==> src/rtl/riscv_pkg.sv <==
// Shared RV32I load/store constants, LSU error codes and access size decode.
// Imported by lsu_ctrl and lsu_align.
package riscv_pkg;

  localparam logic [2:0] F3_B  = 3'b000;
  localparam logic [2:0] F3_H  = 3'b001;
  localparam logic [2:0] F3_W  = 3'b010;
  localparam logic [2:0] F3_BU = 3'b100;
  localparam logic [2:0] F3_HU = 3'b101;

  typedef enum logic [1:0] {
    LSU_OK         = 2'b00,
    LSU_MISALIGNED = 2'b01,
    LSU_ILLEGAL    = 2'b10
  } lsu_err_e;

  function automatic logic [2:0] lsu_size(input logic [2:0] f3);
    logic [2:0] n;
    unique case (1'b1)
      f3[1:0] == 2'b00: n = 3'd1;
      f3[1:0] == 2'b01: n = 3'd2;
      default:          n = 3'd4;
    endcase
    return n;
  endfunction

  function automatic logic f3_illegal(
    input logic       we,
    input logic [2:0] f3
  );
    logic bad;
    if (we) bad = (f3 > F3_W);
    else    bad = (f3 == 3'b011) || (f3[2:1] == 2'b11);
    return bad;
  endfunction

endpackage

==> src/rtl/lsu_align.sv <==
// Combinational lane logic: byte enables and store data shift per phase,
// load byte merge across two words, and sign/zero extension.
module lsu_align
  import riscv_pkg::*;
(
  input  logic [2:0]  funct3,
  input  logic [1:0]  off,
  input  logic        phase,
  input  logic [31:0] wdata,
  input  logic [31:0] rdata_lo,
  input  logic [31:0] rdata_hi,
  output logic [3:0]  be,
  output logic [31:0] wdata_sh,
  output logic [31:0] ldata
);

  logic [2:0]  nbytes;
  logic [3:0]  mask;
  logic [7:0]  be_wide;
  logic [2:0]  rem;
  logic [4:0]  sh1;
  logic [5:0]  sh2;
  logic [63:0] merged;
  logic [31:0] lo;

  always_comb begin
    nbytes  = lsu_size(funct3);
    mask    = 4'b1111;
    unique case (1'b1)
      nbytes == 3'd1: mask = 4'b0001;
      nbytes == 3'd2: mask = 4'b0011;
      default:        mask = 4'b1111;
    endcase
    be_wide = {4'b0000, mask} << off;
    rem     = 3'd4 - {1'b0, off};
    sh1     = {off, 3'b000};
    sh2     = {rem, 3'b000};
    if (phase) begin
      be       = mask >> rem;
      wdata_sh = wdata >> sh2;
    end else begin
      be       = be_wide[3:0];
      wdata_sh = wdata << sh1;
    end
    // Upper lanes of the first word followed by the low lanes of the second.
    merged = {rdata_hi, rdata_lo} >> sh1;
    lo     = merged[31:0];
    ldata  = lo;
    unique case (1'b1)
      nbytes == 3'd1:
        ldata = funct3[2] ? {24'b0, lo[7:0]}
                          : {{24{lo[7]}}, lo[7:0]};
      nbytes == 3'd2:
        ldata = funct3[2] ? {16'b0, lo[15:0]}
                          : {{16{lo[15]}}, lo[15:0]};
      default:
        ldata = lo;
    endcase
  end

endmodule

==> src/rtl/lsu_ctrl.sv <==
// Load/store unit between execute and data memory: word-aligned accesses
// with byte enables, optional two-phase split, extended load data + rd tag.
module lsu_ctrl
  import riscv_pkg::*;
#(
  parameter bit SUPPORT_MISALIGNED = 1'b1
) (
  input  logic        clk,
  input  logic        rst_n,
  input  logic        req_valid,
  output logic        req_ready,
  input  logic        req_we,
  input  logic [2:0]  req_funct3,
  input  logic [31:0] req_addr,
  input  logic [31:0] req_wdata,
  input  logic [4:0]  req_rd,
  output logic        resp_valid,
  output logic [31:0] resp_rdata,
  output logic [4:0]  resp_rd,
  output logic [1:0]  resp_err,
  output logic        mem_req,
  output logic        mem_we,
  output logic [3:0]  mem_be,
  output logic [31:0] mem_addr,
  output logic [31:0] mem_wdata,
  input  logic        mem_gnt,
  input  logic        mem_rvalid,
  input  logic [31:0] mem_rdata
);

  typedef enum logic [1:0] {
    S_IDLE, S_REQ, S_WAIT, S_RESP
  } state_e;

  state_e      state_q, state_d;
  logic [31:0] addr_q;
  logic [2:0]  f3_q;
  logic        we_q;
  logic [31:0] wdata_q;
  logic [4:0]  rd_q;
  logic        phase_q;
  logic        split_q;
  lsu_err_e    err_q;
  logic [31:0] rlo_q;
  logic [31:0] rhi_q;

  logic        accept;
  logic [2:0]  nb_in;
  logic [3:0]  end_in;
  logic        cross_in;
  logic        misal_in;
  lsu_err_e    err_in;

  logic [3:0]  be;
  logic [31:0] wdata_sh;
  logic [31:0] ldata;
  logic [31:0] base;

  always_comb begin
    nb_in    = lsu_size(req_funct3);
    end_in   = {2'b00, req_addr[1:0]} + {1'b0, nb_in};
    cross_in = end_in > 4'd4;
    misal_in = (nb_in == 3'd2 && req_addr[0])
            || (nb_in == 3'd4 && req_addr[1:0] != 2'b00);
    err_in   = LSU_OK;
    if (f3_illegal(req_we, req_funct3))
      err_in = LSU_ILLEGAL;
    else if (misal_in && !SUPPORT_MISALIGNED)
      err_in = LSU_MISALIGNED;
  end

  assign req_ready = (state_q == S_IDLE);
  assign accept    = req_valid && req_ready;

  always_comb begin
    state_d = state_q;
    unique case (state_q)
      S_IDLE:
        if (accept)
          state_d = (err_in != LSU_OK) ? S_RESP : S_REQ;
      S_REQ:
        if (mem_gnt) state_d = S_WAIT;
      S_WAIT:
        if (mem_rvalid)
          state_d = (!phase_q && split_q) ? S_REQ : S_RESP;
      S_RESP:
        state_d = S_IDLE;
      default:
        state_d = S_IDLE;
    endcase
  end

  always_ff @(posedge clk or negedge rst_n) begin
    if (!rst_n) state_q <= S_IDLE;
    else        state_q <= state_d;
  end

  always_ff @(posedge clk or negedge rst_n) begin
    if (!rst_n) begin
      addr_q  <= '0;
      f3_q    <= '0;
      we_q    <= 1'b0;
      wdata_q <= '0;
      rd_q    <= '0;
      phase_q <= 1'b0;
      split_q <= 1'b0;
      err_q   <= LSU_OK;
      rlo_q   <= '0;
      rhi_q   <= '0;
    end else if (state_q == S_IDLE) begin
      if (accept) begin
        addr_q  <= req_addr;
        f3_q    <= req_funct3;
        we_q    <= req_we;
        wdata_q <= req_wdata;
        rd_q    <= req_rd;
        phase_q <= 1'b0;
        split_q <= cross_in && SUPPORT_MISALIGNED
                && (err_in == LSU_OK);
        err_q   <= err_in;
        rlo_q   <= '0;
        rhi_q   <= '0;
      end
    end else if (state_q == S_WAIT && mem_rvalid) begin
      if (phase_q) rhi_q <= mem_rdata;
      else         rlo_q <= mem_rdata;
      if (!phase_q && split_q) phase_q <= 1'b1;
    end
  end

  lsu_align u_align (
    .funct3   (f3_q),
    .off      (addr_q[1:0]),
    .phase    (phase_q),
    .wdata    (wdata_q),
    .rdata_lo (rlo_q),
    .rdata_hi (rhi_q),
    .be       (be),
    .wdata_sh (wdata_sh),
    .ldata    (ldata)
  );

  assign base = {addr_q[31:2], 2'b00};

  always_comb begin
    mem_req    = (state_q == S_REQ);
    mem_we     = mem_req && we_q;
    mem_be     = mem_req ? be : 4'b0000;
    mem_addr   = '0;
    mem_wdata  = '0;
    if (mem_req) begin
      mem_addr  = phase_q ? base + 32'd4 : base;
      mem_wdata = wdata_sh;
    end
    resp_valid = (state_q == S_RESP);
    resp_rd    = resp_valid ? rd_q : 5'd0;
    resp_err   = resp_valid ? err_q : 2'b00;
    resp_rdata = '0;
    if (resp_valid && err_q == LSU_OK && !we_q)
      resp_rdata = ldata;
  end

endmodule

==> config.mk <==
export PLATFORM = ihp-sg13g2
export DESIGN_NAME = lsu_ctrl
export DESIGN_NICKNAME = d
export VERILOG_FILES = /design/src/rtl/riscv_pkg.sv /design/src/rtl/lsu_align.sv /design/src/rtl/lsu_ctrl.sv
export SDC_FILE = /design/constraint.sdc
export NUM_CORES = 1
export LEC_CHECK = 0
export BUFFER_PORTS_ARGS = -buffer_cell sg13g2_buf_1
export CORE_ASPECT_RATIO = 1.25
export CORE_MARGIN = 20
export CORE_UTILIZATION = 55
export CTS_CLUSTER_DIAMETER = 200
export DETAILED_ROUTE_END_ITERATION = 7
export PLACE_DENSITY_LB_ADDON = 0.2
export SLEW_MARGIN = 20
export SYNTH_ARGS = -nofsm -noshare
export SYNTH_HDL_FRONTEND = slang
export SYNTH_SLANG_ARGS = --single-unit
==> constraint.sdc <==
create_clock -name clk -period 1.62 [get_ports clk]
set_input_delay 0.243 -clock clk [delete_from_list [all_inputs] [get_ports clk]]
set_output_delay 0.243 -clock clk [all_outputs]
set_load 0.1 [all_outputs]
# ---- After elaboration in Yosys (flattened, before gate mapping)
# Cells that the tools add are included.
dict set report totals {
  reg_bits 143
  latchBits 0
  ramBits 0
  rom_bits 0
  input_bits 110
  output_inout_bits 111
  mem_count 0
}
dict set report classes {
  addsub 3
  n_mul 0
  n_div 0
  n_lt_le_gt_ge 2
  n_eq_ne 13
  shift 5
  muxes 34
  n_bitwise 0
  n_reduce_logical 24
}
# op n
set op_table {}
lappend op_table {{$mux W32} 14}
lappend op_table {{$pmux W32 S2} 1}
lappend op_table {{$shr A64 B5 Y32} 1}
lappend op_table {{$add A32 B3 Y32 const B} 1}
lappend op_table {{$shl A32 B5 Y32} 1}
lappend op_table {{$shr A32 B6 Y32} 1}
lappend op_table {{$mux W2} 7}
lappend op_table {{$pmux W3 S2} 2}
lappend op_table {{$reduce_and A3 Y1} 4}
lappend op_table {{$logic_not A2 Y1} 5}
lappend op_table {{$mux W4} 2}
lappend op_table {{$pmux W2 S4} 1}
lappend op_table {{$pmux W4 S2} 1}
lappend op_table {{$reduce_bool A2 Y1} 4}
lappend op_table {{$logic_and A1 B1 Y1} 7}
lappend op_table {{$eq A2 B1 Y1 const B} 3}
lappend op_table {{$eq A2 B2 Y1 const B} 3}
lappend op_table {{$eq A3 B2 Y1 const B} 2}
lappend op_table {{$mux W1} 5}
lappend op_table {{$mux W5} 1}
lappend op_table {{$add A2 B3 Y4} 1}
lappend op_table {{$gt A4 B3 Y1 const B} 1}
lappend op_table {{$ne A2 B1 Y1 const B} 2}
lappend op_table {{$ne A2 B2 Y1 const B} 2}
lappend op_table {{8 further kinds} 9}

# ---- Longest topological paths before layout
# Gate-level depths: netlist (run 1).
dict set report depth {
  ltp_word 8
  depth_mapped 10
}

# ---- Cells and area by module
# From an unflattened synthesis (run 1), not the netlist that was laid out.
dict set report hier_totals {
  hier_cells 911
  hier_area_um2 16298.9
}
# module instances cells_each area_per_inst_um2 seq_area_each_um2
set modules_own_cells {}
lappend modules_own_cells {lsu_ctrl 1 647 12395.3 6956.4}
lappend modules_own_cells {lsu_align 1 264 3903.6 0.0}

# ---- Least setup slack after synthesis (run 1)
# No wires, ideal clock.
dict set report synth_timing {
  path_type {flip-flop to output port}
  start {register addr_q[0]}
  end {output mem_wdata[2]}
  t_arrival_ns 2.046
  path_slack_ns -0.669
  path_stages_with_launch 8
  n_path_buf 3
  cell_sequence {dfrbpq_1 buf_1 buf_4 or2_1 buf_2 nor2_2 a22oi_1 nor4_1}
}
dict set report synth_between {
  elab_chain_len 4
  elab_cells_between_ends 5
  cone_classes {1 x add/sub; 2 x shift; 2 x mux}
}
# item line_no
set synth_lines {}
lappend synth_lines {{start: declaration} lsu_ctrl.sv:36} ;# logic [31:0] addr_q;
lappend synth_lines {{start signal: assignment} lsu_ctrl.sv:112} ;# addr_q <= req_addr;
lappend synth_lines {{$sub A3 B2 Y3} lsu_align.sv:35} ;# rem = 3'd4 - {1'b0, off};
lappend synth_lines {{$shr A32 B6 Y32} lsu_align.sv:40} ;# wdata_sh = wdata >> sh2;
lappend synth_lines {{$mux W32 *} lsu_align.sv:38} ;# if (phase) begin
lappend synth_lines {{$mux W32 *} lsu_ctrl.sv:151} ;# if (mem_req) begin
lappend synth_lines {{end: declaration} lsu_ctrl.sv:25} ;# output logic [31:0] mem_wdata,
# Mark *: on every way between the ends. The rest lies on a longest branch, timed or not.

# ---- Final worst setup path (run 1)
dict set report layout_timing {
  start {register addr_q[12]}
  end {output mem_addr[19]}
}
dict set report layout_between {
  elab_chain_len 3
}
# item line_no
set layout_lines {}
lappend layout_lines {{$add A32 B3 Y32} lsu_ctrl.sv:152} ;# mem_addr = phase_q ? base + 32'd4 : base;
lappend layout_lines {{$mux W32} lsu_ctrl.sv:152}
lappend layout_lines {{$mux W32} lsu_ctrl.sv:151}
lappend layout_lines {{end: declaration} lsu_ctrl.sv:24} ;# output logic [31:0] mem_addr,
# No other way between the ends.

==> results of run 1 <==
[power breakdown]
part	total (W)	internal (W)	switching, W
clock	0.00424	0.00294	0.00131
sequential	0.00755	0.00653	0.00103
combinational	0.0115	0.00523	0.00625
total	0.0233	0.0147	0.00858
[through the flow]
step           area, um^2  setup WS (ps)
6_report            22400           -255
4_1_cts             21900           -151
2_1_floorplan       15700           -272
3_3_place_gp        19000           79.8
3_5_place_dp        19000           48.0
5_1_grt             22400           -323
[repair_timing]
| action | 4_1_cts | 5_1_grt |
|---|---|---|
| cloned | 0 | 0 |
| resized for setup | 183 | 65 |
| setup endpoints to repair | 99 | 114 |
| pin swaps | 53 | 36 |
| setup buffers | 50 | 13 |
[state kept, by name (all words and copies together) (netlist names)]
signal   count
rlo_q       32
err_q        1
addr_q      32
state_q      2
rhi_q       24
wdata_q     32
f3_q         3
phase_q      1
we_q         1
split_q      1
rd_q         5
[area by class of cell]
type,instances,share of cell area [%]
Tie cell,3,0.0972
Inverter,53,1.50
Timing Repair Buffer,427,25.9
Sequential cell,134,29.5
Clock inverter,6,0.146
Clock buffer,49,6.71
Multi-Input combinational cell,627,36.1
[worst min-delay path, delay by kind of cell]
family / cells / cell delay [ps]
buffers and inverters: 2 / 80
AO/OA/AOI/OAI: 1 / 60
[worst max path at each step]
stage	start	end	slack, ps	cells past startpoint
after CTS	addr_q[2]$_DFFE_PN0P_	mem_addr[27]	-150	7
final	addr_q[12]$_DFFE_PN0P_	mem_addr[19]	-260	6
after detailed placement	addr_q[3]$_DFFE_PN0P_	mem_addr[27]	50	7
after floorplan	addr_q[0]$_DFFE_PN0P_	mem_wdata[24]	-270	6
after global routing	addr_q[2]$_DFFE_PN0P_	mem_addr[27]	-320	8
after global placement	addr_q[3]$_DFFE_PN0P_	mem_addr[27]	80	7
[layer usage]
metal / up-vias / share of wire, %
Metal1: 4100 / -
Metal3: 634 / 39
Metal5: - / 0.26
Metal2: 4234 / 50
Metal4: 23 / 10
[cell usage after synthesis, types with 2 or more instances]
library cell  instances  area share (%)
mux4_1               29             7.3
dfrbpq_1            134              43
a22oi_1              58             4.2
nand3_1              17             1.0
buf_4                 7            0.67
nand2b_1             13            0.78
a221oi_1              2            0.19
nand3b_1              4            0.34
nor3_1               17             1.0
buf_8                 3            0.47
buf_1                49             2.3
xor2_1                3            0.29
and4_1                6            0.57
or4_1                 4            0.38
o21ai_1              66             4.0
xnor2_1              10            0.96
nor4_1               12            0.86
buf_2                31             1.9
a21oi_1              34             2.0
a21o_1                6            0.50
or2_1                 5            0.30
nor2_1               79             3.8
and2_1               27             1.6
inv_1                53             1.9
nor2b_1               9            0.54
nand2_1             108             5.2
mux2_1              106              13
nand4_1               8            0.57
[cell families after synthesis]
group / count (synthesis) / share of synthesized area, %
AOI/OAI and AO/OA: 166 / 10.8
muxes: 135 / 20.0
DFF: 134 / 43.3
buffers and inverters: 143 / 7.24
xor gates and xnor gates: 13 / 1.25
other: 1 / 0.0479
and+or+nand+nor: 313 / 17.3
==> impl_metrics.toml, run 1 <==
[status]
outcome = "finished, violations left"
violations = "fanout limit, setup timing"

[sta]
worstMarginPinSlew_ps = 308
rsz0062_at_grt = "true"
drv_slew = 0
period_share_pct = 116
worst_hold_slack_ps = 45.3
hold_viol = 0
fin_skew_ps = 8.14
fin_crit_ps = 1880
timing.fmax_ghz = 0.533
setup_viol = 74
fin_tns_setup_ps = -7980
drv_fanout = 1
setup_ws_ps = -255
slew_headroom_pct = 87.7

[synth]
synthFlopType = "dfrbpq_1"
avgSynthCellArea_um2 = 16.7
yosys_register_bits = 134
synth_area_mm2 = 0.0152
seq_area_frac_synth_pct = 43.3
ys_warn_count = 1
synthCells = 905
yosysUniqueCellTypes = 33

[flow_run]
cap_violations = 0

[global_route]
grt_antenna_before_repair = 0
grt_use_total_pct = 13.7
grt_pass1_wl_mm = 65.8
grt.overflow.total = 0
grt_pass1_vias = 8533
grt_max_degree = 17
metal2_usage_pct = 36.7
grtUsagemetal4_pct = 0.726
busiest_layer = "Metal2"
use_metal3_pct = 19.4

[clocking]
postCtsHoldBufs = 0
cts-root-buf = "buf_8"
htreeDepth = 5
cts_made_buffers = 49
clk_latency_ps = 380
cts_buffer_depth = 3
cts.sinks = 134
cts_tree = "built"
clkTransAtPathRegs_ps = 30

[worst_setup_path]
r2r_end = "split_q$_DFFE_PN0P_"
end_kind = "primary output"
path_buf_inv = 2
reg2reg_setup_slack_ps = 120
cpMostUsedCell = "buf_8"
cp-start-kind = "register"
worstPathCellList = "nand4_1 -> or4_1 -> buf_8 -> nor3_2 -> mux2_1 -> buf_8"
cp_max_fo = 7
critPathMaxStageDelay_ps = 280
r2r_cells = 10
path_class = "register to primary output"
crit_required_ps = 1380
crit_arrival_ps = 1630
cp_top_family = "simple AND/OR/NAND/NOR gates"
r2r-start = "state_q[1]$_DFFE_PN0P_"
cpMaxStageDelayCell = "or4_1"

[final_layout]
multi_input_area_mm2 = 0.00809
fin_util_pct = 83.5
synthToLayoutAreaGrowth_pct = 47.8
post_layout_nonfiller_instances = 1299
mostFrequentLayoutCells = "buf_1 (227), buf_8 (176), dfrbpq_1 (107)"
nets = 1405
layout-drive-gt1-share_pct = 30.7
layout_commonest_cell = "buf_1"
fillers = 861
antenna_cells = 0
register_area_mm2 = 0.00661

[route]
vias = 8991
routedWlPerCell_um = 36.2
ant_nets = 0
drt_iter0_drc = 918
vias_per_cell = 6.92
wl_metal2_mm = 23.7
dr.pass1.iters = 5
metal4WireLength_mm = 4.79
metal3WireLength_mm = 18.4
drc = 0
routed_wl_mm = 47.0

[floorplan]
core-area_mm2 = 0.0268
dieHeight_um = 226
rows = 48
io_pins = 221
dieArea_mm2 = 0.0425
num_tap_cells = 0
die_w_um = 188
initial_core_util_pct = 56.5

[placement]
place.gp.congestion = 0.597
portBuffers = 217
hpwl_mm = 30.3
dp_cells = 1184

[hold_path]
min_from = "mem_rdata[27]"
hold_path_depth = 3
hold_path_end = "rlo_q[27]$_DFFE_PN0P_"
holdCritPathClass = "primary input to register"

[pwr]
worst_ir_drop_vdd_v = 0.0163
p_total_w = 0.0233
power.density_mw_per_mm2 = 1040
p_leak_nw = 547
(Power assumes the default switching activity.)
==> run 2, diff against run 1 <==
--- a/config.mk
+++ b/config.mk
@@ -8,7 +8,7 @@
 export BUFFER_PORTS_ARGS = -buffer_cell sg13g2_buf_1
 export CORE_ASPECT_RATIO = 1.25
 export CORE_MARGIN = 20
-export CORE_UTILIZATION = 55
+export CORE_UTILIZATION = 50
 export CTS_CLUSTER_DIAMETER = 200
 export DETAILED_ROUTE_END_ITERATION = 7
 export PLACE_DENSITY_LB_ADDON = 0.2
==> constraint.sdc (replaced) <==
create_clock -name clk -period 1.66 [get_ports clk]
set_input_delay 0.249 -clock clk [delete_from_list [all_inputs] [get_ports clk]]
set_output_delay 0.249 -clock clk [all_outputs]
set_load 0.1 [all_outputs]
==> run 2 against run 1 <==
Compared with the run above:
- the run still ends with fanout limit, setup timing unresolved
- final cell count fell by 3.5%
- worst hold slack improved by 14 ps
- combinational power fell by 13%
- clock power fell by 4%
- count of clock-buffer cells in the layout did not move
- register-to-register slack improved by 120 ps
- critical path type unchanged
- largest cell class unchanged
- highest routed layer unchanged
==> impl_metrics.toml, run 2 (same netlist as run 1, synthesis figures left out) <==
[final_layout]
antenna_cells = 0
register_area_mm2 = 0.00659
fillers = 1243
synthToLayoutAreaGrowth_pct = 41.1
layout-drive-gt1-share_pct = 26.7
multi_input_area_mm2 = 0.00795
reg.largest.list = "addr_q: 32 flops, rlo_q: 32 flops, wdata_q: 32 flops"
nets = 1359
mostFrequentLayoutCells = "buf_1 (194), buf_8 (148), dfrbpq_1 (120)"
layout_commonest_cell = "buf_1"

[sta]
slew_headroom_pct = 85.9
fin_crit_ps = 1800
drv_fanout = 1
fin_skew_ps = 5.70
worst_hold_slack_ps = 59.6
setup_viol = 51
timing.fmax_ghz = 0.555
period_share_pct = 108
worstMarginPinSlew_ps = 355
drv_slew = 0
rsz0062_at_grt = "true"
hold_viol = 0
setup_ws_ps = -141

[placement]
place.gp.congestion = 0.570
hpwl_mm = 30.1
place_ws_ps = 79.3
portBuffers = 217

[clocking]
cts_buffer_depth = 3
cts_tree = "built"
htreeDepth = 5
cts-root-buf = "buf_8"
cts.sinks = 134
clkTransAtPathRegs_ps = 30
cts_made_buffers = 49
clk_latency_ps = 370

[global_route]
grt_max_degree = 17
grt_pass1_wl_mm = 58.5
grt_pass1_vias = 8071
grt.overflow.total = 0
grt_use_total_pct = 11.1
grt_antenna_before_repair = 0

[worst_setup_path]
end_kind = "primary output"
path_class = "register to primary output"
crit_arrival_ps = 1550
cp_max_fo = 7
cp-start-kind = "register"
r2r_cells = 7
crit_required_ps = 1410

[pwr]
worst_ir_drop_vdd_v = 0.0368
p_leak_nw = 724
power.density_mw_per_mm2 = 997

[hold_path]
holdCritPathClass = "primary input to register"
hold_path_depth = 3

[flow_run]
cap_violations = 0

[status]
outcome = "finished, violations left"
violations = "fanout limit, setup timing"

[floorplan]
die_w_um = 196
rows = 50
initial_core_util_pct = 51.6
num_tap_cells = 0
core-area_mm2 = 0.0294
io_pins = 221
dieArea_mm2 = 0.0459
dieHeight_um = 235

[route]
routed_wl_mm = 39.1
vias = 7931
dr.pass1.iters = 4
drt_iter0_drc = 524
drc = 0
routedWlPerCell_um = 31.2
ant_nets = 0
vias_per_cell = 6.33
## run 2: changes by cell type in the layout (fill, tap and decap cells not counted), sizes merged
cell,delta
buf,-46
## run 2: power breakdown
group | internal (W) | switching [W]
sequential | 0.00634 | 0.000933
combinational | 0.00451 | 0.00546
clock | 0.00286 | 0.00122
total | 0.0137 | 0.00761
## run 2: critical path, cell delays in order, from the launching register on
cell,delay [ps]
dfrbpq_2,200
nand4_1,120
buf_4,120
or4_1,210
buf_8,100
buf_1,70
or4_1,160
o21ai_1,70
buf_8,140
## run 2: metrics by stage
stage	TNS, ps	instances	util, %	cell area (um^2)	power (W)
after global placement	0	1166	64.1	18800	0.0161
after CTS	-2540	1244	72.0	21200	0.0211
after global routing	-9920	1253	72.8	21400	0.0222
after detailed placement	0	1166	64.1	18800	0.0163
final	-2890	1253	72.8	21400	0.0213
after floorplan	-2090	907	-	15600	0.0139
## run 2: layer usage
layer / part of all wire, % / global-route usage (%) / vias to the layer above / routed length [um]
Metal2: 52 / 28.0 / 3730 / 20400
Metal1: - / - / 3978 / -
Metal5: 0.066 / 0 / - / 26
Metal3: 44 / 17.5 / 221 / 17300
Metal4: 3.6 / 0.320 / 2 / 1390
## run 2: final cells by class
class | count | share of cell area [%]
inverter | 53 | 1.39
clock buffer | 49 | 7.03
multi-input combinational | 627 | 37.2
timing repair buffer | 381 | 23.3
clock inverter | 6 | 0.153
tie | 3 | 0.102
sequential | 134 | 30.8
## run 2: repair_timing
action                                  4_1_cts  5_1_grt
hold buffers                                  0        0
setup buffers                                25        9
pin swaps                                    28       11
endpoints found under the setup margin       98      101
gates cloned                                  0        0
resized for setup                           112       32
## run 2: final timing paths
| kind | startpoint | endpoint | slack (ps) |
|---|---|---|---|
| max | addr_q[2]$_DFFE_PN0P_ | mem_addr[16] | -140 |
| min | mem_rdata[29] | rlo_q[29]$_DFFE_PN0P_ | 60 |
| max reg2reg | phase_q$_DFFE_PN0P_ | rlo_q[15]$_DFFE_PN0P_ | 240 |
| min reg2reg | rhi_q[22]$_DFFE_PN0P_ | rhi_q[22]$_DFFE_PN0P_ | 280 |
| max in group asynchronous | rst_n | rd_q[0]$_DFFE_PN0P_ | 970 |
| min in group asynchronous | rst_n | rlo_q[1]$_DFFE_PN0P_ | 200 |
==> run 3, diff against run 2 <==
--- a/config.mk
+++ b/config.mk
@@ -12,6 +12,7 @@
 export CTS_CLUSTER_DIAMETER = 200
 export DETAILED_ROUTE_END_ITERATION = 7
 export PLACE_DENSITY_LB_ADDON = 0.2
+export REMOVE_ABC_BUFFERS = 1
 export SLEW_MARGIN = 20
 export SYNTH_ARGS = -nofsm -noshare
 export SYNTH_HDL_FRONTEND = slang
==> run 3 against run 2 <==
Compared with the run above:
- the run still ends with fanout limit, setup timing unresolved
- highest routed layer unchanged
- routed wire length is 4.1% higher
- sequential share of layout area fell by 0.60 points
- global-route usage rose by 0.091 points
- critical path depth fell by 2
- non-clock buffer count is 29 higher
- critical path type unchanged
==> impl_metrics.toml, run 3 (same netlist as run 1, synthesis figures left out) <==
[status]
outcome = "finished, violations left"
violations = "fanout limit, setup timing"

[placement]
place.gp.congestion = 0.564
portBuffers = 217
place_ws_ps = 53.7
hpwl_mm = 29.7

[sta]
drv_slew = 0
drv_fanout = 1
timing.fmax_ghz = 0.565
rsz0062_at_grt = "true"
fin_crit_ps = 1770
worst_hold_slack_ps = 57.8
setup_viol = 54
worstMarginPinSlew_ps = 453
hold_viol = 0
fin_skew_ps = 12.8
slew_headroom_pct = 81.9
setup_ws_ps = -110
period_share_pct = 107

[worst_setup_path]
path_class = "register to primary output"
path_buf_inv = 2
cp_num_cells = 6
crit_required_ps = 1410
worstPathCellList = "nand3_1 -> nor4_2 -> buf_2 -> nand4_1 -> mux2_1 -> buf_8"
startpoint = "addr_q[12]$_DFFE_PN0P_"
cp_top_family = "simple AND/OR/NAND/NOR gates"
r2r_cells = 7
crit_end = "mem_addr[28]"
cp_max_fo = 5
end_kind = "primary output"
critPathMaxStageDelay_ps = 220
r2r_end = "addr_q[18]$_DFFE_PN0P_"
crit_arrival_ps = 1520
reg2reg_setup_slack_ps = 150
r2r-start = "state_q[0]$_DFFE_PN0P_"
cpMaxStageDelayCell = "dfrbpq_2"
cp-start-kind = "register"

[clocking]
clkTransAtPathRegs_ps = 20
cts_made_buffers = 49
cts_tree = "built"
cts_buffer_depth = 3
cts-root-buf = "buf_8"
htreeDepth = 5
cts.sinks = 134
clk_latency_ps = 370

[final_layout]
synthToLayoutAreaGrowth_pct = 44.4
reg.largest.list = "addr_q: 32 flops, rlo_q: 32 flops, wdata_q: 32 flops"
fillers = 1219
nets = 1388
layout_commonest_cell = "buf_1"
layout-drive-gt1-share_pct = 29.3
antenna_cells = 0
mostFrequentLayoutCells = "buf_1 (221), buf_8 (157), dfrbpq_1 (107)"

[floorplan]
num_tap_cells = 0
die_w_um = 196
dieArea_mm2 = 0.0459
dieHeight_um = 235
core-area_mm2 = 0.0294
io_pins = 221
initial_core_util_pct = 51.6
rows = 50

[route]
vias = 8179
routed_wl_mm = 40.7
drt_iter0_drc = 557
vias_per_cell = 6.38
routedWlPerCell_um = 31.7
dr.pass1.iters = 5
ant_nets = 0
drc = 0

[global_route]
grt_pass1_wl_mm = 59.2
grt_antenna_before_repair = 0
grt_max_degree = 17
grt_use_total_pct = 11.2
grt.overflow.total = 0
grt_pass1_vias = 8100

[flow_run]
cap_violations = 0

[pwr]
p_leak_nw = 699
worst_ir_drop_vdd_v = 0.0135
power.density_mw_per_mm2 = 998

[hold_path]
holdCritPathClass = "primary input to register"
[run 3: per-layer routing]
layer   vias up  routed length [um]  track usage, %
Metal1     4040                   -               -
Metal4       12                2130           0.456
Metal3      310               16900            16.9
Metal5        -                  43               0
Metal2     3817               21700            29.2
[run 3: metrics by stage]
stage	std cells	power (W)	area [um^2]	TNS, ps	util (%)
after global placement	1171	0.0161	18700	0	63.5
after global routing	1282	0.0227	21900	-8850	74.5
final	1282	0.0218	21900	-2320	74.5
after floorplan	817	0.0136	14400	-242080	-
after CTS	1256	0.0210	21100	-2300	71.9
after detailed placement	1171	0.0162	18700	0	63.5
[run 3: layout make-up]
cell class	instances	area, um^2	area share (%)
sequential	134	6610	30.2
clock buffer	49	1500	6.87
timing repair buffer	410	5380	24.6
multi-input combinational	627	8040	36.7
inverter	53	294	1.34
clock inverter	6	32.7	0.149
tie	3	21.8	0.0995
[run 3: worst min-delay path by stage]
stage,startpoint,endpoint,slack (ps),cells past startpoint
floorplan,rhi_q[16]$_DFFE_PN0P_,rhi_q[16]$_DFFE_PN0P_,260,2
global placement,rhi_q[16]$_DFFE_PN0P_,rhi_q[16]$_DFFE_PN0P_,270,2
detailed placement,rhi_q[16]$_DFFE_PN0P_,rhi_q[16]$_DFFE_PN0P_,280,2
CTS,mem_rdata[27],rlo_q[27]$_DFFE_PN0P_,40,3
global route,req_wdata[7],wdata_q[7]$_DFFE_PN0P_,10,2
finish,mem_rdata[28],rlo_q[28]$_DFFE_PN0P_,60,3
[run 3: power by group]
part | switching, W | internal [W]
combinational | 0.00565 | 0.00477
sequential | 0.000937 | 0.00637
clock | 0.00124 | 0.00286
total | 0.00783 | 0.0140
[run 3: timing repair]
action,in CTS,in global routing
gates resized for setup,149,97
endpoints found under the setup margin,97,98
pin swaps,34,40
hold buffers,0,0
setup buffers,30,30
[run 3: tightest hold or removal path, delay by kind of cell]
kind / cells / cell delay (ps)
buf+inv: 2 / 80
compound gates: 1 / 60
